This design was run with modified .lib files in place of the original ASAP7 PDK's. Gate delays, capacitances and power were changed (see the excerpt below), so these are not the results of the original ASAP7. The PDK's .lef, .gds and wire RC files are unchanged.

`config.mk`:
```
export PLATFORM = asap7
export DESIGN_NAME = acq_sequencer_flat
export DESIGN_NICKNAME = d
export VERILOG_FILES = /design/src/rtl/acq_pkg.sv /design/src/rtl/acq_sequencer_if.sv /design/src/rtl/acq_tick_gen.sv /design/src/rtl/acq_sequencer.sv /design/src/flat_wrapper.sv
export SDC_FILE = /design/constraint.sdc
export NUM_CORES = 1
export LEC_CHECK = 0
export ABC_AREA = 1
export BC_NLDM_LIB_FILES = /design/modified/asap7sc7p5t_AO_RVT_FF_nldm_211120.lib /design/modified/asap7sc7p5t_INVBUF_RVT_FF_nldm_220122.lib /design/modified/asap7sc7p5t_OA_RVT_FF_nldm_211120.lib /design/modified/asap7sc7p5t_SIMPLE_RVT_FF_nldm_211120.lib /design/modified/asap7sc7p5t_SEQ_RVT_FF_nldm_220123.lib
export BUFFER_PORTS_ARGS = -buffer_cell BUFx2_ASAP7_75t_R
export CORE_MARGIN = 2
export CORE_UTILIZATION = 45
export CORNER = BC
export CTS_BUF_LIST = BUFx4_ASAP7_75t_R BUFx8_ASAP7_75t_R
export DETAILED_ROUTE_END_ITERATION = 7
export PLACE_DENSITY = 0.8
export SETUP_SLACK_MARGIN = 30.0
export SYNTH_ARGS = -nofsm -noshare
export SYNTH_HDL_FRONTEND = slang
export SYNTH_SLANG_ARGS = --single-unit
```
`constraint.sdc`:
```
# times in ps, capacitances in fF
create_clock -name clk -period 210 [get_ports clk]
set_input_delay 0 -clock clk [delete_from_list [all_inputs] [get_ports clk]]
set_output_delay 0 -clock clk [all_outputs]
set_load 1 [all_outputs]
```
`src/rtl/acq_pkg.sv`:
```
// Shared types and constants for the acquisition sequencer.
// Frame layout is {ch7..ch0}, each channel SAMPLE_W bits wide.
package acq_pkg;

  localparam int NUM_CH   = 8;
  localparam int SAMPLE_W = 14;
  localparam int FRAME_W  = NUM_CH * SAMPLE_W;

  typedef enum logic [2:0] {
    S_IDLE    = 3'd0,
    S_INIT    = 3'd1,
    S_INIT_WT = 3'd2,
    S_CFG     = 3'd3,
    S_CFG_WT  = 3'd4,
    S_RUN     = 3'd5,
    S_CONV    = 3'd6,
    S_ERR     = 3'd7
  } state_t;

endpackage

```
`src/rtl/acq_sequencer_if.sv`:
```
// ADC-side control/data and the downstream frame port of the sequencer.
// Frame handshake: a frame moves when frame_vld && frame_rdy are both high at a clk edge;
// frame_vld stays high and frame_dat stays stable until that edge.
interface acq_sequencer_if;
  import acq_pkg::*;

  logic               ad_ena;
  logic               init_adc;
  logic               cfg_adc;
  logic               st_adc;
  logic               val_dat;
  logic [FRAME_W-1:0] ad_dat;
  logic [FRAME_W-1:0] frame_dat;
  logic               frame_vld;
  logic               frame_rdy;

  modport master (
    output ad_ena, init_adc, cfg_adc, st_adc, frame_dat, frame_vld,
    input  val_dat, ad_dat, frame_rdy
  );

  modport slave (
    input  ad_ena, init_adc, cfg_adc, st_adc, frame_dat, frame_vld,
    output val_dat, ad_dat, frame_rdy
  );

endinterface

```
`src/rtl/acq_tick_gen.sv`:
```
// Sweep period counter: counts 0..eff_per-1 while enabled and ticks on the last count.
// The clamped period is latched while idle and again at every wrap, so changes never cut a count short.
module acq_tick_gen #(
  parameter int PER_W      = 24,
  parameter int MIN_PERIOD = 256
) (
  input  logic             clk,
  input  logic             rst,
  input  logic             en,
  input  logic [PER_W-1:0] period,
  output logic             tick
);

  logic [PER_W-1:0] cnt;
  logic [PER_W-1:0] last_q;
  logic [PER_W-1:0] eff_per;

  assign eff_per = (period < PER_W'(MIN_PERIOD)) ? PER_W'(MIN_PERIOD) : period;
  assign tick    = en && (cnt == last_q);

  always_ff @(posedge clk or negedge rst) begin
    if (!rst) begin
      cnt    <= '0;
      last_q <= '0;
    end else if (!en || tick) begin
      cnt    <= '0;
      last_q <= eff_per - PER_W'(1);
    end else begin
      cnt <= cnt + PER_W'(1);
    end
  end

endmodule

```
`src/rtl/acq_sequencer.sv`:
```
// ADC acquisition sequencer: init/config bring-up, periodic sweeps, frame capture
// with a single-entry downstream buffer, and sticky overrun/timeout/drop reporting.
module acq_sequencer
  import acq_pkg::*;
#(
  parameter int SETTLE_CYC  = 64,
  parameter int TIMEOUT_CYC = 4096,
  parameter int MIN_PERIOD  = 256,
  parameter int PER_W       = 24
) (
  input  logic                  clk,
  input  logic                  rst,
  input  logic                  en,
  input  logic [PER_W-1:0]      period,
  input  logic                  clr_err,
  acq_sequencer_if.master       bus,
  output logic                  overrun,
  output logic                  timeout_err,
  output logic [7:0]            drop_cnt,
  output logic                  busy,
  output state_t                dbg_state
);

  localparam int CNT_MAX = (TIMEOUT_CYC > SETTLE_CYC) ? TIMEOUT_CYC : SETTLE_CYC;
  localparam int CNT_W   = $clog2(CNT_MAX + 1);

  state_t           state;
  logic [CNT_W-1:0] cnt;
  logic             run_en;
  logic             tick;
  logic             accept;
  logic             drop;
  logic             settle_done;
  logic             to_done;

  assign run_en      = (state == S_RUN) || (state == S_CONV);
  assign accept      = bus.val_dat && (state == S_CONV);
  assign drop        = accept && bus.frame_vld && !bus.frame_rdy;
  assign settle_done = (cnt == CNT_W'(SETTLE_CYC - 1));
  assign to_done     = (cnt == CNT_W'(TIMEOUT_CYC - 1));
  assign busy        = (state != S_IDLE) && (state != S_ERR);
  assign dbg_state   = state;

  acq_tick_gen #(
    .PER_W      (PER_W),
    .MIN_PERIOD (MIN_PERIOD)
  ) u_tick_gen (
    .clk    (clk),
    .rst    (rst),
    .en     (run_en),
    .period (period),
    .tick   (tick)
  );

  // Pulses are issued on the edge that leaves the issuing state; gating with en drops a pending pulse.
  always_ff @(posedge clk or negedge rst) begin
    if (!rst) begin
      state        <= S_IDLE;
      cnt          <= '0;
      bus.ad_ena   <= 1'b0;
      bus.init_adc <= 1'b0;
      bus.cfg_adc  <= 1'b0;
      bus.st_adc   <= 1'b0;
      overrun      <= 1'b0;
      timeout_err  <= 1'b0;
    end else begin
      bus.ad_ena   <= en && (state != S_IDLE) && (state != S_ERR);
      bus.init_adc <= en && (state == S_INIT);
      bus.cfg_adc  <= en && (state == S_CFG);
      bus.st_adc   <= en && (state == S_RUN) && tick;

      if ((state == S_CONV) && tick)                      overrun <= 1'b1;
      else if (clr_err)                                   overrun <= 1'b0;

      if (en && (state == S_CONV) && !accept && to_done)  timeout_err <= 1'b1;
      else if (clr_err)                                   timeout_err <= 1'b0;

      cnt <= '0;
      if (!en) begin
        state <= S_IDLE;
      end else begin
        case (state)
          S_IDLE:    state <= S_INIT;
          S_INIT:    state <= S_INIT_WT;
          S_INIT_WT: if (settle_done) state <= S_CFG;
                     else             cnt   <= cnt + CNT_W'(1);
          S_CFG:     state <= S_CFG_WT;
          S_CFG_WT:  if (settle_done) state <= S_RUN;
                     else             cnt   <= cnt + CNT_W'(1);
          S_RUN:     if (tick) state <= S_CONV;
          S_CONV:    if (accept)       state <= S_RUN;
                     else if (to_done) state <= S_ERR;
                     else              cnt   <= cnt + CNT_W'(1);
          S_ERR:     if (clr_err) state <= S_IDLE;
          default:   state <= S_IDLE;
        endcase
      end
    end
  end

  // A simultaneous consume frees the buffer for the incoming sweep; otherwise a full buffer drops it.
  always_ff @(posedge clk or negedge rst) begin
    if (!rst) begin
      bus.frame_dat <= '0;
      bus.frame_vld <= 1'b0;
      drop_cnt      <= 8'd0;
    end else begin
      if (accept && (!bus.frame_vld || bus.frame_rdy)) begin
        bus.frame_dat <= bus.ad_dat;
        bus.frame_vld <= 1'b1;
      end else if (bus.frame_vld && bus.frame_rdy) begin
        bus.frame_vld <= 1'b0;
      end

      if (clr_err)                          drop_cnt <= drop ? 8'd1 : 8'd0;
      else if (drop && (drop_cnt != 8'hFF)) drop_cnt <= drop_cnt + 8'd1;
    end
  end

endmodule

```
`src/flat_wrapper.sv`:
```
// flat-port wrapper written by rule: the top's interface ports become plain ports
module acq_sequencer_flat import acq_pkg::*;
#(
  parameter int SETTLE_CYC  = 64,
  parameter int TIMEOUT_CYC = 4096,
  parameter int MIN_PERIOD  = 256,
  parameter int PER_W       = 24
)
  (clk, rst, en, period, clr_err, overrun, timeout_err, drop_cnt, busy, dbg_state, bus_ad_ena, bus_init_adc, bus_cfg_adc, bus_st_adc, bus_frame_dat, bus_frame_vld, bus_val_dat, bus_ad_dat, bus_frame_rdy);
  acq_sequencer_if bus_i ();
  input  logic clk;
  input  logic rst;
  input  logic en;
  input  logic [PER_W-1:0] period;
  input  logic clr_err;
  output logic overrun;
  output logic timeout_err;
  output logic [7:0] drop_cnt;
  output logic busy;
  output state_t dbg_state;
  output wire logic [$bits(bus_i.ad_ena)-1:0] bus_ad_ena;
  output wire logic [$bits(bus_i.init_adc)-1:0] bus_init_adc;
  output wire logic [$bits(bus_i.cfg_adc)-1:0] bus_cfg_adc;
  output wire logic [$bits(bus_i.st_adc)-1:0] bus_st_adc;
  output wire logic [$bits(bus_i.frame_dat)-1:0] bus_frame_dat;
  output wire logic [$bits(bus_i.frame_vld)-1:0] bus_frame_vld;
  input wire logic [$bits(bus_i.val_dat)-1:0] bus_val_dat;
  input wire logic [$bits(bus_i.ad_dat)-1:0] bus_ad_dat;
  input wire logic [$bits(bus_i.frame_rdy)-1:0] bus_frame_rdy;
  assign bus_ad_ena = bus_i.ad_ena;
  assign bus_init_adc = bus_i.init_adc;
  assign bus_cfg_adc = bus_i.cfg_adc;
  assign bus_st_adc = bus_i.st_adc;
  assign bus_frame_dat = bus_i.frame_dat;
  assign bus_frame_vld = bus_i.frame_vld;
  assign bus_i.val_dat = bus_val_dat;
  assign bus_i.ad_dat = bus_ad_dat;
  assign bus_i.frame_rdy = bus_frame_rdy;
  acq_sequencer #(.SETTLE_CYC(SETTLE_CYC), .TIMEOUT_CYC(TIMEOUT_CYC), .MIN_PERIOD(MIN_PERIOD), .PER_W(PER_W)) u_core (.clk(clk), .rst(rst), .en(en), .period(period), .clr_err(clr_err), .bus(bus_i), .overrun(overrun), .timeout_err(timeout_err), .drop_cnt(drop_cnt), .busy(busy), .dbg_state(dbg_state));
endmodule
```
`asap7_excerpts/config.mk`:
```
# Some lines of asap7/config.mk
# The design's config.mk overrides what is set with ?=.
export DONT_USE_CELLS          = *x1p*_ASAP7* *xp*_ASAP7*
export DONT_USE_CELLS          += SDF* ICG*
export PLACE_DENSITY ?= 0.60
export MIN_ROUTING_LAYER       ?= M2
export MIN_CLK_ROUTING_LAYER   ?= M4
export MAX_ROUTING_LAYER       ?= M7
```
`asap7_excerpts/tech.lef`:
```
# Some lines of asap7/lef/asap7_tech_1x_201209.lef
LAYER M1
  TYPE ROUTING ;
  DIRECTION VERTICAL ;
  PITCH 0.036 ;
  WIDTH 0.018 ;
END M1
LAYER M2
  TYPE ROUTING ;
  DIRECTION HORIZONTAL ;
  WIDTH 0.018 ;
  PITCH 0.045 0.036 ;
END M2
LAYER M3
  TYPE ROUTING ;
  DIRECTION VERTICAL ;
  PITCH 0.036 ;
  WIDTH 0.018 ;
END M3
LAYER M4
  TYPE ROUTING ;
  DIRECTION HORIZONTAL ;
  PITCH 0.048 ;
  WIDTH 0.024 ;
END M4
LAYER M5
  TYPE ROUTING ;
  DIRECTION VERTICAL ;
  PITCH 0.048 ;
  WIDTH 0.024 ;
END M5
LAYER M6
  TYPE ROUTING ;
  DIRECTION HORIZONTAL ;
  PITCH 0.064 ;
  WIDTH 0.032 ;
END M6
LAYER M7
  TYPE ROUTING ;
  DIRECTION VERTICAL ;
  PITCH 0.064 ;
  WIDTH 0.032 ;
  TYPE ROUTING ;
  DIRECTION VERTICAL ;
END M7
# Some lines of asap7/lef/asap7sc7p5t_28_R_1x_220121a.lef
SITE asap7sc7p5t
  CLASS CORE ;
  SIZE 0.054 BY 0.270 ;
END asap7sc7p5t
```
`asap7_excerpts/setRC.tcl`:
```
# Some lines of asap7/setRC.tcl
# Resistance in kohm and capacitance in fF, per um of wire. Final timing uses extracted values instead.
set_layer_rc -layer M2 -resistance 4.62311E-02 -capacitance 1.84542E-01
set_layer_rc -layer M3 -resistance 3.63251E-02 -capacitance 1.53955E-01
set_layer_rc -layer M4 -resistance 2.03083E-02 -capacitance 1.89434E-01
set_layer_rc -layer M5 -resistance 1.93005E-02 -capacitance 1.71593E-01
set_layer_rc -layer M6 -resistance 1.18619E-02 -capacitance 1.76146E-01
set_layer_rc -layer M7 -resistance 1.25311E-02 -capacitance 1.47030E-01
set_wire_rc -signal -resistance 3.23151E-02 -capacitance 1.73323E-01
set_wire_rc -clock -resistance 5.13971E-02 -capacitance 1.44549E-01
```
`asap7_excerpts/modified/cells.lib`:
```
/* Modified .lib (not the original ASAP7 values) */
/* Excerpt of the modified library that the flow read. Cells: for some kinds of gate, the type with
   the most instances after synthesis (run 1). It also covers part of the worst setup path after
   synthesis (run 1). Some of that path's arcs have their delay table, with only the index points
   near the path's slews and loads. Where several tables fit an arc's edges, the slowest sets its
   delay; tables that set no delay on this path are left out. Further tables are examples, with
   their first few index points only. All files have the units and conditions of the first. Other
   cells, attributes and tables are omitted. */
/* /design/modified/asap7sc7p5t_AO_RVT_FF_nldm_211120.lib (modified) */
library (asap7sc7p5t_AO_RVT_FF_nldm_211120) {
  delay_model : table_lookup;
  capacitive_load_unit (1,ff);
  leakage_power_unit : "1pW";
  time_unit : "1ps";
  voltage_unit : "1V";
  input_threshold_pct_fall : 50;
  input_threshold_pct_rise : 50;
  nom_voltage : 0.77;
  output_threshold_pct_fall : 50;
  output_threshold_pct_rise : 50;
  slew_lower_threshold_pct_fall : 10;
  slew_lower_threshold_pct_rise : 10;
  slew_upper_threshold_pct_fall : 90;
  slew_upper_threshold_pct_rise : 90;
  lu_table_template (delay_template_7x7_x1) {
    variable_1 : input_net_transition;
    variable_2 : total_output_net_capacitance;
  }
  power_lut_template (power_template_7x7_x1) {
    variable_1 : input_transition_time;
    variable_2 : total_output_net_capacitance;
  }
  cell (AO21x1_ASAP7_75t_R) {
    area : 0.08748;
    leakage_power () {
      value : 59.871;
    }
    pin (Y) {
      direction : output;
      function : "(A1 * A2) + (B)";
      timing () {
        related_pin : "B";
        timing_sense : positive_unate;
        timing_type : combinational;
        when : "(!A1 * A2)";
        cell_fall (delay_template_7x7_x1) {
          index_1 ("5, 10, 20");
          index_2 ("0.72, 1.44");
          values ( \
            "10.0406, 11.5032", \
            "10.7875, 12.2512", \
            "12.1868, 13.6651" \
          );
        }
      }
      internal_power () {
        related_pin : "B";
        when : "(!A1 * !A2)";
        rise_power (power_template_7x7_x1) {
          index_1 ("5, 10, 20");
          index_2 ("0.72, 1.44, 2.88");
          values ( \
            "0.11958, 0.125206, 0.130085", \
            "0.113839, 0.118468, 0.123517", \
            "0.110477, 0.114673, 0.120006" \
          );
        }
      }
    }
    pin (A1) {
      direction : input;
      capacitance : 0.520807;
      rise_capacitance : 0.520807;
      fall_capacitance : 0.513741;
    }
    pin (A2) {
      direction : input;
      capacitance : 0.532705;
      rise_capacitance : 0.532705;
      fall_capacitance : 0.532561;
    }
    pin (B) {
      direction : input;
      capacitance : 0.532949;
      rise_capacitance : 0.526527;
      fall_capacitance : 0.532949;
    }
  }
}
/* /design/modified/asap7sc7p5t_INVBUF_RVT_FF_nldm_220122.lib (modified) */
library (asap7sc7p5t_INVBUF_RVT_FF_nldm_211120) {
  lu_table_template (delay_template_7x7_x1) {
    variable_1 : input_net_transition;
    variable_2 : total_output_net_capacitance;
  }
  cell (BUFx12f_ASAP7_75t_R) {
    area : 0.26244;
    pin (Y) {
      direction : output;
      function : "A";
      timing () {
        related_pin : "A";
        timing_sense : positive_unate;
        timing_type : combinational;
        cell_fall (delay_template_7x7_x1) {
          index_1 ("5, 10, 20, 40");
          index_2 ("5.76, 11.52");
          values ( \
            "12.8646, 14.6988", \
            "14.5475, 16.3832", \
            "17.7079, 19.5577", \
            "22.2855, 24.2301" \
          );
        }
      }
    }
    pin (A) {
      direction : input;
      capacitance : 2.34158;
      rise_capacitance : 2.34158;
      fall_capacitance : 2.33722;
    }
  }
  cell (BUFx2_ASAP7_75t_R) {
    area : 0.0729;
    leakage_power () {
      value : 67.8433;
    }
    pin (Y) {
      direction : output;
      function : "A";
    }
    pin (A) {
      direction : input;
      capacitance : 0.519338;
      rise_capacitance : 0.519338;
      fall_capacitance : 0.519035;
    }
  }
  cell (INVx1_ASAP7_75t_R) {
    area : 0.04374;
    leakage_power () {
      value : 17.2866;
    }
    pin (Y) {
      direction : output;
      function : "!A";
    }
    pin (A) {
      direction : input;
      capacitance : 0.717902;
      rise_capacitance : 0.717862;
      fall_capacitance : 0.717902;
    }
  }
  cell (INVx4_ASAP7_75t_R) {
    area : 0.08748;
    pin (Y) {
      direction : output;
      function : "!A";
      timing () {
        related_pin : "A";
        timing_sense : negative_unate;
        timing_type : combinational;
        cell_rise (delay_template_7x7_x1) {
          index_1 ("40, 80, 160");
          index_2 ("2.88, 5.76");
          values ( \
            "9.75762, 13.2361", \
            "13.0782, 17.8288", \
            "18.0204, 24.2247" \
          );
        }
      }
    }
    pin (A) {
      direction : input;
      capacitance : 2.72297;
      rise_capacitance : 2.72297;
      fall_capacitance : 2.71909;
    }
  }
}
/* /design/modified/asap7sc7p5t_OA_RVT_FF_nldm_211120.lib (modified) */
library (asap7sc7p5t_OA_RVT_FF_nldm_211120) {
  lu_table_template (delay_template_7x7_x1) {
    variable_1 : input_net_transition;
    variable_2 : total_output_net_capacitance;
  }
  cell (OAI21x1_ASAP7_75t_R) {
    area : 0.11664;
    leakage_power () {
      value : 61.355;
    }
    pin (Y) {
      direction : output;
      function : "(!A1 * !A2) + (!B)";
      timing () {
        related_pin : "A2";
        timing_sense : negative_unate;
        timing_type : combinational;
        cell_fall (delay_template_7x7_x1) {
          index_1 ("5, 10, 20");
          index_2 ("1.44, 2.88, 5.76");
          values ( \
            "4.57517, 6.32142, 9.7746", \
            "5.17373, 6.92922, 10.3975", \
            "6.09252, 8.01966, 11.6155" \
          );
        }
      }
    }
    pin (A1) {
      direction : input;
      capacitance : 1.14007;
      rise_capacitance : 1.14007;
      fall_capacitance : 1.12693;
    }
    pin (A2) {
      direction : input;
      capacitance : 0.992606;
      rise_capacitance : 0.991401;
      fall_capacitance : 0.992606;
    }
    pin (B) {
      direction : input;
      capacitance : 1.26858;
      rise_capacitance : 1.26801;
      fall_capacitance : 1.26858;
    }
  }
}
/* /design/modified/asap7sc7p5t_SIMPLE_RVT_FF_nldm_211120.lib (modified) */
library (asap7sc7p5t_SIMPLE_RVT_FF_nldm_250407) {
  lu_table_template (delay_template_7x7) {
    variable_1 : input_net_transition;
    variable_2 : total_output_net_capacitance;
  }
  power_lut_template (power_template_7x7) {
    variable_1 : input_transition_time;
    variable_2 : total_output_net_capacitance;
  }
  cell (AND2x2_ASAP7_75t_R) {
    area : 0.08748;
    cell_leakage_power : 58.4893;
    leakage_power () {
      value : 58.4893;
    }
    pin (Y) {
      direction : output;
      function : "(A * B)";
      timing () {
        related_pin : "A";
        timing_sense : positive_unate;
        timing_type : combinational;
        cell_rise (delay_template_7x7) {
          index_1 ("5, 10, 20");
          index_2 ("1.44, 2.88");
          values ( \
            "17.0054, 19.9172", \
            "18.1404, 21.0495", \
            "20.1661, 23.0906" \
          );
        }
      }
    }
    pin (A) {
      direction : input;
      capacitance : 0.537251;
      rise_capacitance : 0.537251;
      fall_capacitance : 0.526524;
    }
    pin (B) {
      direction : input;
      capacitance : 0.54816;
      rise_capacitance : 0.547332;
      fall_capacitance : 0.54816;
    }
  }
  cell (NAND2x1_ASAP7_75t_R) {
    area : 0.08748;
    cell_leakage_power : 42.3532;
    leakage_power () {
      value : 42.3532;
    }
    pin (Y) {
      direction : output;
      function : "(!A) + (!B)";
    }
    pin (A) {
      direction : input;
      capacitance : 1.2732;
      rise_capacitance : 1.2732;
      fall_capacitance : 1.23347;
    }
    pin (B) {
      direction : input;
      capacitance : 1.27505;
      rise_capacitance : 1.27315;
      fall_capacitance : 1.27505;
    }
  }
  cell (NAND2x2_ASAP7_75t_R) {
    area : 0.1458;
    pin (Y) {
      direction : output;
      function : "(!A) + (!B)";
      timing () {
        related_pin : "A";
        timing_sense : negative_unate;
        timing_type : combinational;
        cell_rise (delay_template_7x7) {
          index_1 ("5, 10, 20");
          index_2 ("1.44, 2.88, 5.76");
          values ( \
            "6.77796, 8.55349, 11.9999", \
            "8.22679, 10.0131, 13.4815", \
            "10.7582, 12.8963, 16.5149" \
          );
        }
      }
    }
    pin (A) {
      direction : input;
      capacitance : 2.47693;
      rise_capacitance : 2.47693;
      fall_capacitance : 2.4027;
    }
    pin (B) {
      direction : input;
      capacitance : 2.62168;
      rise_capacitance : 2.61718;
      fall_capacitance : 2.62168;
    }
  }
  cell (NOR2x1_ASAP7_75t_R) {
    area : 0.08748;
    cell_leakage_power : 38.0745;
    leakage_power () {
      value : 38.0745;
    }
    pin (Y) {
      direction : output;
      function : "(!A * !B)";
      internal_power () {
        related_pin : "B";
        rise_power (power_template_7x7) {
          index_1 ("5, 10");
          index_2 ("0.72, 1.44, 2.88");
          values ( \
            "0.565294, 0.578358, 0.588865", \
            "0.550769, 0.561603, 0.57588" \
          );
        }
      }
    }
    pin (A) {
      direction : input;
      capacitance : 0.980496;
      rise_capacitance : 0.947475;
      fall_capacitance : 0.980496;
    }
    pin (B) {
      direction : input;
      capacitance : 0.993771;
      rise_capacitance : 0.993771;
      fall_capacitance : 0.992007;
    }
  }
  cell (NOR3x2_ASAP7_75t_R) {
    area : 0.2916;
    pin (Y) {
      direction : output;
      function : "(!A * !B * !C)";
      timing () {
        related_pin : "C";
        timing_sense : negative_unate;
        timing_type : combinational;
        cell_fall (delay_template_7x7) {
          index_1 ("5, 10, 20");
          index_2 ("1.44, 2.88, 5.76");
          values ( \
            "7.07869, 8.49964, 11.1947", \
            "8.1827, 9.61586, 12.3229", \
            "10.3826, 11.9095, 14.65" \
          );
        }
      }
    }
    pin (A) {
      direction : input;
      capacitance : 2.61042;
      rise_capacitance : 2.61042;
      fall_capacitance : 2.60095;
    }
    pin (B) {
      direction : input;
      capacitance : 2.5519;
      rise_capacitance : 2.46266;
      fall_capacitance : 2.5519;
    }
    pin (C) {
      direction : input;
      capacitance : 2.36869;
      rise_capacitance : 2.27243;
      fall_capacitance : 2.36869;
    }
  }
  cell (OR4x1_ASAP7_75t_R) {
    area : 0.10206;
    cell_leakage_power : 50.5347;
    leakage_power () {
      value : 50.5347;
    }
    pin (Y) {
      direction : output;
      function : "(A) + (B) + (C) + (D)";
      timing () {
        related_pin : "A";
        timing_sense : positive_unate;
        timing_type : combinational;
        cell_rise (delay_template_7x7) {
          index_1 ("5, 10, 20");
          index_2 ("0.72, 1.44");
          values ( \
            "8.55874, 10.3259", \
            "9.78163, 11.5509", \
            "11.4673, 13.2719" \
          );
        }
      }
    }
    pin (A) {
      direction : input;
      capacitance : 0.637222;
      rise_capacitance : 0.637222;
      fall_capacitance : 0.635719;
    }
    pin (B) {
      direction : input;
      capacitance : 0.595236;
      rise_capacitance : 0.58408;
      fall_capacitance : 0.595236;
    }
    pin (C) {
      direction : input;
      capacitance : 0.593964;
      rise_capacitance : 0.581676;
      fall_capacitance : 0.593964;
    }
    pin (D) {
      direction : input;
      capacitance : 0.61153;
      rise_capacitance : 0.59817;
      fall_capacitance : 0.61153;
    }
  }
  cell (TIEHIx1_ASAP7_75t_R) {
    area : 0.04374;
    cell_leakage_power : 0.527556;
    leakage_power () {
      value : 0.527556;
    }
    pin (H) {
      direction : output;
      function : "1";
    }
  }
  cell (XOR2x2_ASAP7_75t_R) {
    area : 0.16038;
    cell_leakage_power : 104.095;
    leakage_power () {
      value : 104.095;
    }
    pin (Y) {
      direction : output;
      function : "(A * !B) + (!A * B)";
      timing () {
        related_pin : "A";
        timing_sense : non_unate;
        timing_type : combinational;
        cell_rise (delay_template_7x7) {
          index_1 ("5, 10");
          index_2 ("1.44, 2.88");
          values ( \
            "16.1949, 18.0074", \
            "17.2236, 19.039" \
          );
        }
      }
    }
    pin (A) {
      direction : input;
      capacitance : 0.836494;
      rise_capacitance : 0.771724;
      fall_capacitance : 0.836494;
    }
    pin (B) {
      direction : input;
      capacitance : 0.908662;
      rise_capacitance : 0.908662;
      fall_capacitance : 0.903168;
    }
  }
}
/* /design/modified/asap7sc7p5t_SEQ_RVT_FF_nldm_220123.lib (modified) */
library (asap7sc7p5t_SEQ_RVT_FF_nldm_220123) {
  lu_table_template (delay_template_7x7) {
    variable_1 : input_net_transition;
    variable_2 : total_output_net_capacitance;
  }
  power_lut_template (passive_power_template_7x1) {
    variable_1 : input_transition_time;
  }
  cell (DFFASRHQNx1_ASAP7_75t_R) {
    area : 0.37908;
    leakage_power () {
      value : 83.8952;
    }
    pin (QN) {
      direction : output;
      function : "IQN";
      timing () {
        related_pin : "CLK";
        timing_sense : non_unate;
        timing_type : rising_edge;
        cell_fall (delay_template_7x7) {
          index_1 ("5, 10");
          index_2 ("5.76, 11.52");
          values ( \
            "55.826, 71.2064", \
            "57.3457, 72.7255" \
          );
        }
      }
    }
    pin (CLK) {
      direction : input;
      capacitance : 0.432711;
      rise_capacitance : 0.432711;
      fall_capacitance : 0.432544;
      internal_power () {
        when : "(!D * !RESETN * !SETN * !QN)";
        rise_power (passive_power_template_7x1) {
          index_1 ("5, 10, 20");
          values ( \
            "0.38133, 0.375812, 0.370468" \
          );
        }
      }
    }
    pin (D) {
      direction : input;
      capacitance : 0.536149;
      rise_capacitance : 0.536149;
      fall_capacitance : 0.533639;
    }
    pin (RESETN) {
      direction : input;
      capacitance : 0.690502;
      rise_capacitance : 0.690502;
      fall_capacitance : 0.688261;
    }
    pin (SETN) {
      direction : input;
      capacitance : 1.00144;
      rise_capacitance : 0.999415;
      fall_capacitance : 1.00144;
    }
    ff (IQN,IQNN) {
      clear : "!SETN";
      clocked_on : "CLK";
      next_state : "!D";
      preset : "!RESETN";
    }
  }
}
```
# results with the modified .lib
# Cells and area after synthesis (run 1), for the excerpt's cell types
# synth_cell_usage
lib_cell	count	total_area_um2
INVx1	212	9.273
NOR2x1	204	17.846
DFFASRHQNx1	191	72.404
AO21x1	154	13.472
OAI21x1	39	4.549
NAND2x1	32	2.799
BUFx2	21	1.531
XOR2x2	18	2.887
AND2x2	13	1.137
OR4x1	11	1.123
NAND2x2	4	0.583
BUFx12f	2	0.525
INVx4	2	0.175
NOR3x2	1	0.292
TIEHIx1	1	0.044
other types (23)	157	18.925
all cells	1062	147.564

# Slew, load and delay along the worst setup path after synthesis (run 1)
# Ideal clock, no wire load.
# synth_path_start
path_type	flip-flop to flip-flop
launch_clk_at_ps	0.0
# synth_path_arcs
lib_cell	pins	edge_in_out	input_slew_ps	fanout	output_load_fF	cell_delay_ps	out_arrival_ps
DFFASRHQNx1	CLK->QN	rise->fall	0.0	4	6.11	55.2	55.2
INVx4	A->Y	fall->rise	41.6	4	4.21	11.5	66.8
NOR2x1	B->Y	rise->fall	14.0	3	1.81	8.1	74.9
INVx1	A->Y	fall->rise	16.1	2	1.07	8.0	82.9
AO21x2	A2->Y	rise->rise	9.6	3	3.59	13.4	96.3
NOR3x2	C->Y	rise->fall	9.8	1	2.40	9.1	105.5
NAND2x2	A->Y	fall->rise	11.2	4	3.47	11.1	116.5
OAI21x1	A2->Y	rise->fall	14.2	2	3.72	8.4	124.9
BUFx12f	A->Y	fall->fall	13.5	10	10.09	17.0	142.0
BUFx12f	A->Y	fall->fall	9.2	10	9.05	15.3	157.3
AO21x1	B->Y	fall->fall	8.5	1	1.04	11.2	168.5
AOI21x1	B->Y	fall->rise	5.9	1	0.54	4.9	173.4
# synth_path_end
arrival_time_ps	173.4
t_required_ps	195.4
setup_slack_ps	22.0

# results with the modified .lib
==> flow_metrics.tcl, run 1 <==
set metrics [dict create \
    grt_max_degree 57 \
    dominantRegCellSynth "DFFASRHQNx1" \
    rsz0062_at_grt "yes" \
    fmax_ghz 5.189 \
    drive_gt1_share_pct 51.55 \
    cts_root_buffer "BUFx4" \
    timing.final.ws_setup_ps 17.28 \
    status "finished, violations left" \
    cts_tree "built" \
    design_area_sq_um 240.8 \
    crit_arrival_ps 242 \
    synthAdderAreaFrac_pct 0 \
    rrSetupSlack_ps 17 \
    synth_area_sq_um 147.6 \
    grtUsageTotal_pct 10.71 \
    vias 16170 \
    ir_drop_mv 7.986 \
    first_iter_violations 399 \
    start_util_pct 45.91 \
    synth_comb_area_leader "simple AND/OR/NAND/NOR gates" \
    cts_buffers 17 \
    powerDensity_nw_per_um2 22760 \
    grt_pass1_wl_um 6740 \
    ys_types 38 \
    worstPathRequired_ps 259 \
    drc 0 \
    synth_compound_area_share_pct 19.25 \
    holdWs_ps -1.349 \
    wl_um 5999 \
    async_flop_share_pct 100.0 \
    tightest_slew_ps 103.7 \
    critical_path_class "register to register" \
    clk_path_buf_depth 2 \
    p_leak_nw 96.23 \
    place_area_sq_um 179.3 \
    mostFrequentLayoutCell "BUFx2" \
    port_buffers 272 \
    relSlewSlack_pct 67.60 \
    place_inst 1651 \
    cap_violations 0 \
    num-nets-final 2416 \
    synthCells 1062 \
    finalSetupViolations 0 \
    period_share_pct 91.77 \
    ys_seq_area_share_pct 49.07 \
    dp_slack_ps 9.081 \
    drv_slew 0 \
    die_area_sq_um 488.8 \
    clock-sinks 191 \
    layout_common_cells "BUFx2 (964), INVx1 (209), NOR2x1 (201)" \
    synthSimpleGateAreaFrac_pct 19.73 \
    post-route-min-period_ps 192.7 \
    insertion_delay_ps 64 \
    ios 273 \
    num_rows 66 \
    antenna_left 0 \
    clk_pin_slew_ps 16 \
    diodes 0 \
    drtPass1Iterations 4 \
    clock_skew_ps 7.158 \
    hold_viol_final 1 \
    synth_seq_cells 191 \
    yosys_warnings 1 \
    fin_cells 2419 \
    syn2layout_area_growth_pct 63.16 \
    hp-class "primary input to register" \
    die_w_um 22.11 \
    timing.setup.tns_ps 0 \
    violations "hold timing" \
    routedWlPerCell_um 2.480 \
    startpoint_type "register" \
    gr-total-overflow 0 \
    htreeDepth 4 \
    core_area_sq_um 321.4 \
    worstPathMaxFanout 28 \
    synthXorXnorAreaFrac_pct 2.608 \
    grt_pass1_vias 12250 \
    via_per_inst 6.683 \
    place_hpwl_um 2907 \
    postSynthAreaPerCell_sq_um 0.1389 \
    gp_congestion 0.6129 \
    die-height_um 22.11 \
    critPathCaptureType "register" \
]
flip-flops by register name, indices dropped and copies added, names as in the netlist, 3 cells and up:
name / cells
u_core.bus.frame_dat: 112
u_core.drop_cnt: 8
u_core.cnt: 13
u_core.u_tick_gen.last_q: 24
u_core.u_tick_gen.cnt: 24
u_core.dbg_state: 3
cells in the mapped netlist, drive strengths merged (13+ instances only):
master | number | area [sq um]
AND2 | 13 | 1.137
AO21 | 155 | 13.57
AO22 | 13 | 1.706
AOI21 | 24 | 2.799
BUF | 39 | 3.835
DFFASRHQN | 191 | 72.40
INV | 222 | 9.914
NAND2 | 36 | 3.383
NOR2 | 210 | 18.72
OA21 | 20 | 2.041
OAI21 | 39 | 4.549
XOR2 | 18 | 2.887
power by group:
| group | internal, mW | total, mW | leakage [nW] | switching [mW] |
|---|---|---|---|---|
| Clock | 0.329 | 0.821 | 2.62 | 0.492 |
| Sequential | 2.13 | 2.53 | 10.1 | 0.399 |
| Combinational | 1.06 | 2.13 | 83.5 | 1.07 |
critical path: stages (launching register included):
cell	delay, ps
DFFASRHQNx1	59
INVx4	11
NOR2x2	9
OA211x2	27
BUFx3	22
BUFx12f	15
NOR2x1	11
AO21x1	11
metrics by stage:
step / power [mW] / util [%]
3_5_place_dp: 4.115 / 55.79
3_3_place_gp: 4.085 / 55.79
2_1_floorplan: 3.496 / -
4_1_cts: 5.044 / 65.80
5_1_grt: 5.573 / 74.91
6_report: 5.480 / 74.91
final cells by class:
type                       instances  area, sq um
inverter                         222        9.987
clock inverter                    12        1.268
tap                              132        3.849
timing repair buffer            1042        79.77
clock buffer                      20        3.281
sequential                       191        72.40
tie                              191        8.354
multi-input combinational        609        61.85
fill                            1016        80.64
cell families (layout without fill, tap and decap cells):
logic type                Yosys count  after routing
and+or+nand+nor                   307            307
AOI/OAI and AO/OA                 278            278
buffers and inverters             261           1296
DFF                               191            191
xor gates and xnor gates           24             24
other                               1            191
metal layers:
metal | vias to the layer above | wire (um) | track usage [%]
M1 | 5555 | - | -
M2 | 8212 | 1688 | 23.84
M3 | 2104 | 2803 | 22.16
M4 | 290 | 1160 | 3.706
M5 | 6 | 338 | 2.511
M6 | 0 | 8 | 0
M7 | - | 0 | 0
repair_timing:
action | 4_1_cts | 5_1_grt
setup buffers | 18 | 17
endpoints found under the hold margin | 317 | 130
hold buffers | 342 | 352
pin swaps | 11 | 5
gates cloned | 2 | 5
resized for setup | 19 | 30
endpoints found under the setup margin | 64 | 129
path summary, 6_finish.rpt:
check                                                      endpoint                               startpoint  depth (start not counted)
min                        u_core.u_tick_gen.last_q[11]$_DFFE_PN0P_                                period[7]                          8
min in group asynchronous      u_core.bus.frame_dat[57]$_DFFE_PN0P_                                      rst                          5
min reg2reg                 u_core.u_tick_gen.last_q[0]$_DFFE_PN0P_  u_core.u_tick_gen.last_q[0]$_DFFE_PN0P_                          1
max reg2reg                    u_core.bus.frame_dat[14]$_DFFE_PN0P_          u_core.dbg_state[0]$_DFFE_PN0P_                          7
max in group asynchronous                u_core.overrun$_DFFE_PN0P_                                      rst                          6
max                            u_core.bus.frame_dat[14]$_DFFE_PN0P_          u_core.dbg_state[0]$_DFFE_PN0P_                          7
(Power assumes the default switching activity.)
==> run 2: changes to the inputs <==
Settings changed: CTS_BUF_LIST BUFx4_ASAP7_75t_R BUFx8_ASAP7_75t_R to BUFx2_ASAP7_75t_R, HOLD_SLACK_MARGIN set to 6.0.
# results with the modified .lib
==> run 2 against run 1 <==
Effect of this change: the run still ends with hold timing unresolved; critical path depth increased by 4; largest cell class unchanged; clock power down 24%; sequential cell count stayed put; global-route usage down 0.10 points; via count increased by 9.6%; count of clock-buffer cells in the layout fell by 1; core utilization increased by 2.9 points; cell count rose by 3.7%; maximum frequency shrank 2.2%; register-to-register slack got worse by 4 ps.
==> flow_metrics.tcl, run 2 (synthesized netlist as in run 1, its figures left out) <==
set metrics [dict create \
    status "finished, violations left" \
    violations "hold timing" \
    critPathCaptureType "register" \
    cp-startpoint "u_core.dbg_state[1]$_DFFE_PN0P_" \
    nFillCells 955 \
    wl_m2_um 1757 \
    layout_common_cells "BUFx2 (1051), INVx1 (208), DFFASRHQNx1 (191), TIEHIx1 (191), NOR2x1 (167)" \
    holdWs_ps -32.80 \
    place_hpwl_um 2907 \
    gp_congestion 0.6129 \
    grt_max_degree 57 \
    slowest_stage "DFFASRHQNx1" \
    timing.final.ws_setup_ps 12.91 \
    drv_slew 0 \
    critPathBufInv 4 \
    vias 17720 \
    via_per_inst 7.061 \
    wl_m4_um 1503 \
    port_buffers 272 \
    relSlewSlack_pct 70.72 \
    min_to "u_core.bus.frame_dat[33]$_DFFE_PN0P_" \
    r2r_end "u_core.u_tick_gen.cnt[6]$_DFF_PN0_" \
    cts_tree "built" \
    ir_drop_mv 7.431 \
    die-height_um 22.11 \
    mostFrequentLayoutCell "BUFx2" \
    multi_input_area_sq_um 63.92 \
    worstPathRequired_ps 263 \
    num_rows 66 \
    diodes 0 \
    start_util_pct 45.91 \
    design_area_sq_um 250.1 \
    timing.setup.tns_ps 0 \
    place_area_sq_um 179.3 \
    regMostFlops "u_core.bus.frame_dat" \
    crit_arrival_ps 250 \
    hp-class "primary input to register" \
    rsz0062_at_grt "yes" \
    clock_skew_ps 7.234 \
    antenna_left 0 \
    grtUsageTotal_pct 10.61 \
    drtPass1Iterations 4 \
    core_area_sq_um 321.4 \
    hold_depth 4 \
    clock-sinks 191 \
    critPathMaxStageDelay_ps 65 \
    reg_top3 "u_core.bus.frame_dat (112), u_core.u_tick_gen.cnt (24), u_core.u_tick_gen.last_q (24)" \
    grt_pass1_vias 12240 \
    critical_path_class "register to register" \
    startpoint_type "register" \
    cts_buffers 17 \
    clk_pin_slew_ps 38 \
    routedWlPerCell_um 2.768 \
    cap_violations 0 \
    hold_viol_final 29 \
    gr-total-overflow 0 \
    hp-start "bus_ad_dat[33]" \
    critPathTopFamily "flip-flops" \
    reg2reg_from "u_core.dbg_state[1]$_DFFE_PN0P_" \
    grt_pass1_wl_um 6671 \
    ios 273 \
    seqCellArea_sq_um 72.40 \
    fmax_ghz 5.074 \
    fin_util_pct 77.82 \
    cts_root_buffer "BUFx2" \
    htreeDepth 4 \
    rrSetupSlack_ps 13 \
    rr_worst_depth 11 \
    drive_gt1_share_pct 54.82 \
    crit_chain "INVx4, NOR2x2, INVx1, AO21x2, NOR3x2, NAND2x2, OAI21x1, INVx4, BUFx6f, OA21x2, OA21x2" \
    tightest_slew_ps 93.71 \
    clk_path_buf_depth 2 \
    period_share_pct 93.85 \
    worstPathMaxFanout 6 \
    wl_um 6944 \
    p_leak_nw 104.7 \
    die_w_um 22.11 \
    powerDensity_nw_per_um2 22020 \
    die_area_sq_um 488.8 \
    route.m3.wl_um 3180 \
    largest_register_ff_count 112 \
    first_iter_violations 403 \
    drc 0 \
    finalSetupViolations 0 \
    post-route-min-period_ps 197.1 \
    insertion_delay_ps 69 \
    syn2layout_area_growth_pct 69.49 \
    num-nets-final 2506 \
    dp_slack_ps 9.081 \
]
-- run 2: worst max path at each step --
stage,to,slack (ps),cells past startpoint
after floorplan,u_core.u_tick_gen.cnt[10]$_DFF_PN0_,23,11
after global placement,u_core.u_tick_gen.cnt[6]$_DFF_PN0_,13,11
after detailed placement,u_core.u_tick_gen.cnt[6]$_DFF_PN0_,9,11
after CTS,u_core.u_tick_gen.cnt[6]$_DFF_PN0_,17,11
after global routing,u_core.u_tick_gen.cnt[19]$_DFF_PN0_,7,10
final,u_core.u_tick_gen.cnt[6]$_DFF_PN0_,13,11
-- run 2: timing repair --
action | in CTS | in global routing
hold buffers | 343 | 420
hold endpoints to repair | 358 | 135
cloned | 3 | 17
setup buffers | 22 | 21
gates resized for setup | 28 | 106
pin swaps | 6 | 21
setup endpoints to repair | 96 | 144
-- run 2: report_power, final --
group          internal [mW]  switching (mW)  total (mW)  leakage (nW)
logic                   1.13            1.16        2.29          93.5
registers               2.12           0.472        2.59          10.1
clock network          0.135           0.492       0.627          1.07
total                   3.39            2.12        5.51           105
-- run 2: metrics by stage --
| step | total power [mW] | instances |
|---|---|---|
| after floorplan | 3.496 | 1252 |
| after global placement | 4.085 | 1651 |
| after detailed placement | 4.115 | 1651 |
| after CTS | 4.830 | 2051 |
| after global routing | 5.564 | 2509 |
| final | 5.508 | 2509 |
-- run 2: worst min-delay path: stages --
cell    delay (ps)
BUFx2           12
BUFx2           14
BUFx2           14
AO21x1          10
-- run 2: area by class of cell --
class	count	area share [%]
flip-flops and latches	191	28.95
multi-input cells	609	25.56
well taps	132	1.539
inverters	222	4.005
clock inverters	13	0.5247
clock buffers	19	0.5538
tie cells	191	3.340
repair buffers	1132	35.53
-- run 2: per-layer routing --
metal  GRT usage [%]  vias up  share of wire, %
M7                 0        -             0.058
M6                 0        4              0.48
M5             2.264       53               6.7
M4             4.320      469                22
M3             21.79     2625                46
M2             23.37     8831                25
M1                 -     5735                 -
==> run 3: changes to the inputs <==
Settings changed: ABC_AREA 1 to unset.
# results with the modified .lib
==> run 3 against run 2 <==
Effect of this change: the flow now finishes without violations; synthesized cell count decreased by 11%; cell count fell by 5.7%; count of clock-buffer cells in the layout grew 2; synthesized area shrank 7.5%; setup slack worse by 9.7 ps; largest cell class unchanged; highest routed layer unchanged.
==> flow_metrics.tcl, run 3 <==
set metrics [dict create \
    status "complete, no violations" \
    swShare_pct 35.75 \
    post-route-min-period_ps 206.8 \
    synth.area.top_cells "DFFASRHQNx1 (53%), AO21x1 (8.4%), AND2x2 (8.2%)" \
    grtUsageTotal_pct 10.71 \
    tightest_slew_ps 160.4 \
    port_buffers 272 \
    drv_slew 0 \
    grt_pass1_wl_um 6293 \
    drtPass1Iterations 4 \
    die_w_um 21.41 \
    hp-class "primary input to register" \
    p_seq_share_pct 46.0 \
    p_leak_nw 106.0 \
    crit_arrival_ps 260 \
    syn2layout_area_growth_pct 79.15 \
    ios 273 \
    mostFrequentLayoutCell "BUFx2" \
    insertion_delay_ps 68 \
    antenna_left 0 \
    postSynthAreaPerCell_sq_um 0.1447 \
    num_rows 63 \
    pwr-share-comb_pct 29.9 \
    design_area_sq_um 244.5 \
    ys_types 31 \
    critical_path_class "register to register" \
    clock-sinks 191 \
    drive_gt1_share_pct 62.04 \
    grt_pass1_vias 11630 \
    synth_common_cells "DFFASRHQNx1 (191), INVx1 (167), AO21x1 (131)" \
    cap_violations 0 \
    synth.most_common_cell "DFFASRHQNx1" \
    pwr-share-clk_pct 24.1 \
    num-nets-final 2368 \
    startpoint_type "register" \
    fin_util_pct 82.91 \
    start_util_pct 46.28 \
    yosys.area.top_type "DFFASRHQNx1" \
    diodes 0 \
    die-height_um 21.41 \
    nFillCells 869 \
    core_area_sq_um 294.9 \
    wl_um 6476 \
    synth_top_area_share_pct 53.06 \
    clk_pin_slew_ps 38 \
    reg_top3 "u_core.bus.frame_dat (112), u_core.u_tick_gen.cnt (24), u_core.u_tick_gen.last_q (24)" \
    layout_common_cells "BUFx2 (1004), DFFASRHQNx1 (191), TIEHIx1 (191)" \
    async_flop_share_pct 100.0 \
    p_int_mw 1.581 \
    place_hpwl_um 2657 \
    gr-total-overflow 0 \
    die_area_sq_um 458.5 \
    htreeDepth 4 \
    largest_register_ff_count 112 \
    cts_tree "built" \
    hold_viol_final 0 \
    rsz0062_at_grt "yes" \
    worstPathRequired_ps 263 \
    relSlewSlack_pct 49.88 \
    worstPathMaxFanout 8 \
    gp_congestion 0.5974 \
    synthCells 943 \
    period_share_pct 98.49 \
    clock_skew_ps 7.920 \
    finalSetupViolations 0 \
    grt_max_degree 59 \
    routedWlPerCell_um 2.738 \
    regMostFlops "u_core.bus.frame_dat" \
    place_area_sq_um 170.1 \
    first_iter_violations 412 \
    cts_buffers 17 \
    drc 0 \
    powerDensity_nw_per_um2 10070 \
    power_switching_uw 879.8 \
    clk_path_buf_depth 2 \
    ys_seq_area_share_pct 53.06 \
    via_per_inst 7.021 \
    dominantRegCellSynth "DFFASRHQNx1" \
    yosys_warnings 1 \
    synth_area_sq_um 136.5 \
    ir_drop_mv 4.768 \
    critPathCaptureType "register" \
    fmax_ghz 4.835 \
    synth_seq_cells 191 \
    cts_root_buffer "BUFx2" \
    vias 16610 \
]
==> run 3: cell types whose count changed after synthesis, sizes merged, moves of 9 or more <==
cell	delta
AND2	+116
AND3	+30
AO21	-24
AO22	-10
AOI21	-13
INV	-55
NOR2	-202
NOR3	-9
OA21	-9
OA211	+14
OAI21	-26
OR2	+19
OR3	+24
OR4	+13
==> run 3: area by class of cell <==
cell class	instances	area, sq um	share of cell area [%]
clock buffers	21	1.531	0.6262
clock inverters	11	0.8894	0.3638
inverters	167	7.407	3.030
multi-input cells	543	60.93	24.92
flip-flops and latches	191	72.40	29.62
well taps	126	3.674	1.503
tie cells	191	8.354	3.417
repair buffers	1115	89.27	36.52
==> run 3: path summary, 6_finish.rpt <==
| path | start | to | slack [ps] | cells past startpoint |
|---|---|---|---|---|
| setup / recovery | u_core.u_tick_gen.last_q[17]$_DFFE_PN0P_ | u_core.u_tick_gen.last_q[16]$_DFFE_PN0P_ | 3 | 7 |
| setup reg to reg | u_core.u_tick_gen.last_q[17]$_DFFE_PN0P_ | u_core.u_tick_gen.last_q[16]$_DFFE_PN0P_ | 3 | 7 |
| min in group asynchronous | rst | u_core.bus.frame_dat[55]$_DFFE_PN0P_ | 20 | 6 |
| hold / removal | bus_frame_rdy | u_core.bus.frame_vld$_DFFE_PN0P_ | 8 | 7 |
| max in group asynchronous | rst | u_core.bus.frame_dat[83]$_DFFE_PN0P_ | 149 | 6 |
| hold reg to reg | u_core.timeout_err$_DFFE_PN0P_ | u_core.timeout_err$_DFFE_PN0P_ | 37 | 1 |
==> run 3: layer usage <==
metal	up-vias	wire length (um)	global-route usage, %
M1	5425	-	-
M7	-	6	0
M2	8517	1719	22.85
M3	2306	3059	21.90
M4	341	1262	4.071
M6	2	12	0
M5	14	416	3.594
==> run 3: timing repair <==
item | CTS | global route
cloned | 6 | 22
setup buffers | 22 | 30
setup endpoints to repair | 169 | 178
hold buffers | 320 | 396
pin swaps | 18 | 131
resized for setup | 18 | 219
hold endpoints to repair | 358 | 137
==> run 3: worst max-delay path, stage by stage (launching register included) <==
cell and delay, ps:
DFFASRHQNx1 50, XOR2x2 15, OR4x1 23, OR4x1 25, OR4x2 37, OAI21x1 14, BUFx6f 17, AO21x1 9
==> run 3: power by group through the flow <==
| stage | Clock [mW] | Combinational (mW) | Sequential [mW] |
|---|---|---|---|
| global route | 0.621 | 0.755 | 1.13 |
| CTS | 0.573 | 0.515 | 1.12 |
| floorplan | 0 | 0.229 | 1.15 |
| finish | 0.592 | 0.737 | 1.13 |
| detailed placement | 0 | 0.408 | 1.15 |
| global placement | 0 | 0.405 | 1.15 |
==> run 3: kinds of logic after synthesis <==
| group | synth area share, % |
|---|---|
| AND/OR/NAND/NOR | 19.38 |
| flip-flops | 53.06 |
| AO/OA/AOI/OAI | 15.24 |
| buffers and inverters | 7.821 |
| other | 0.03205 |
| XOR/XNOR | 4.466 |
==> run 3: stage by stage <==
| step | cells | worst slack [ps] | hold slack (ps) | setup TNS (ps) | power [mW] |
|---|---|---|---|---|---|
| 4_1_cts | 1917 | 7.225 | -38.50 | 0 | 2.205 |
| 3_5_place_dp | 1537 | 3.438 | 14.16 | 0 | 1.558 |
| 6_report | 2365 | 3.181 | 8.050 | 0 | 2.461 |
| 3_3_place_gp | 1537 | 5.239 | 14.23 | 0 | 1.553 |
| 2_1_floorplan | 1133 | -11.65 | -16.73 | -12.67 | 1.375 |
| 5_1_grt | 2365 | -0.3277 | 5.661 | -0.6690 | 2.510 |
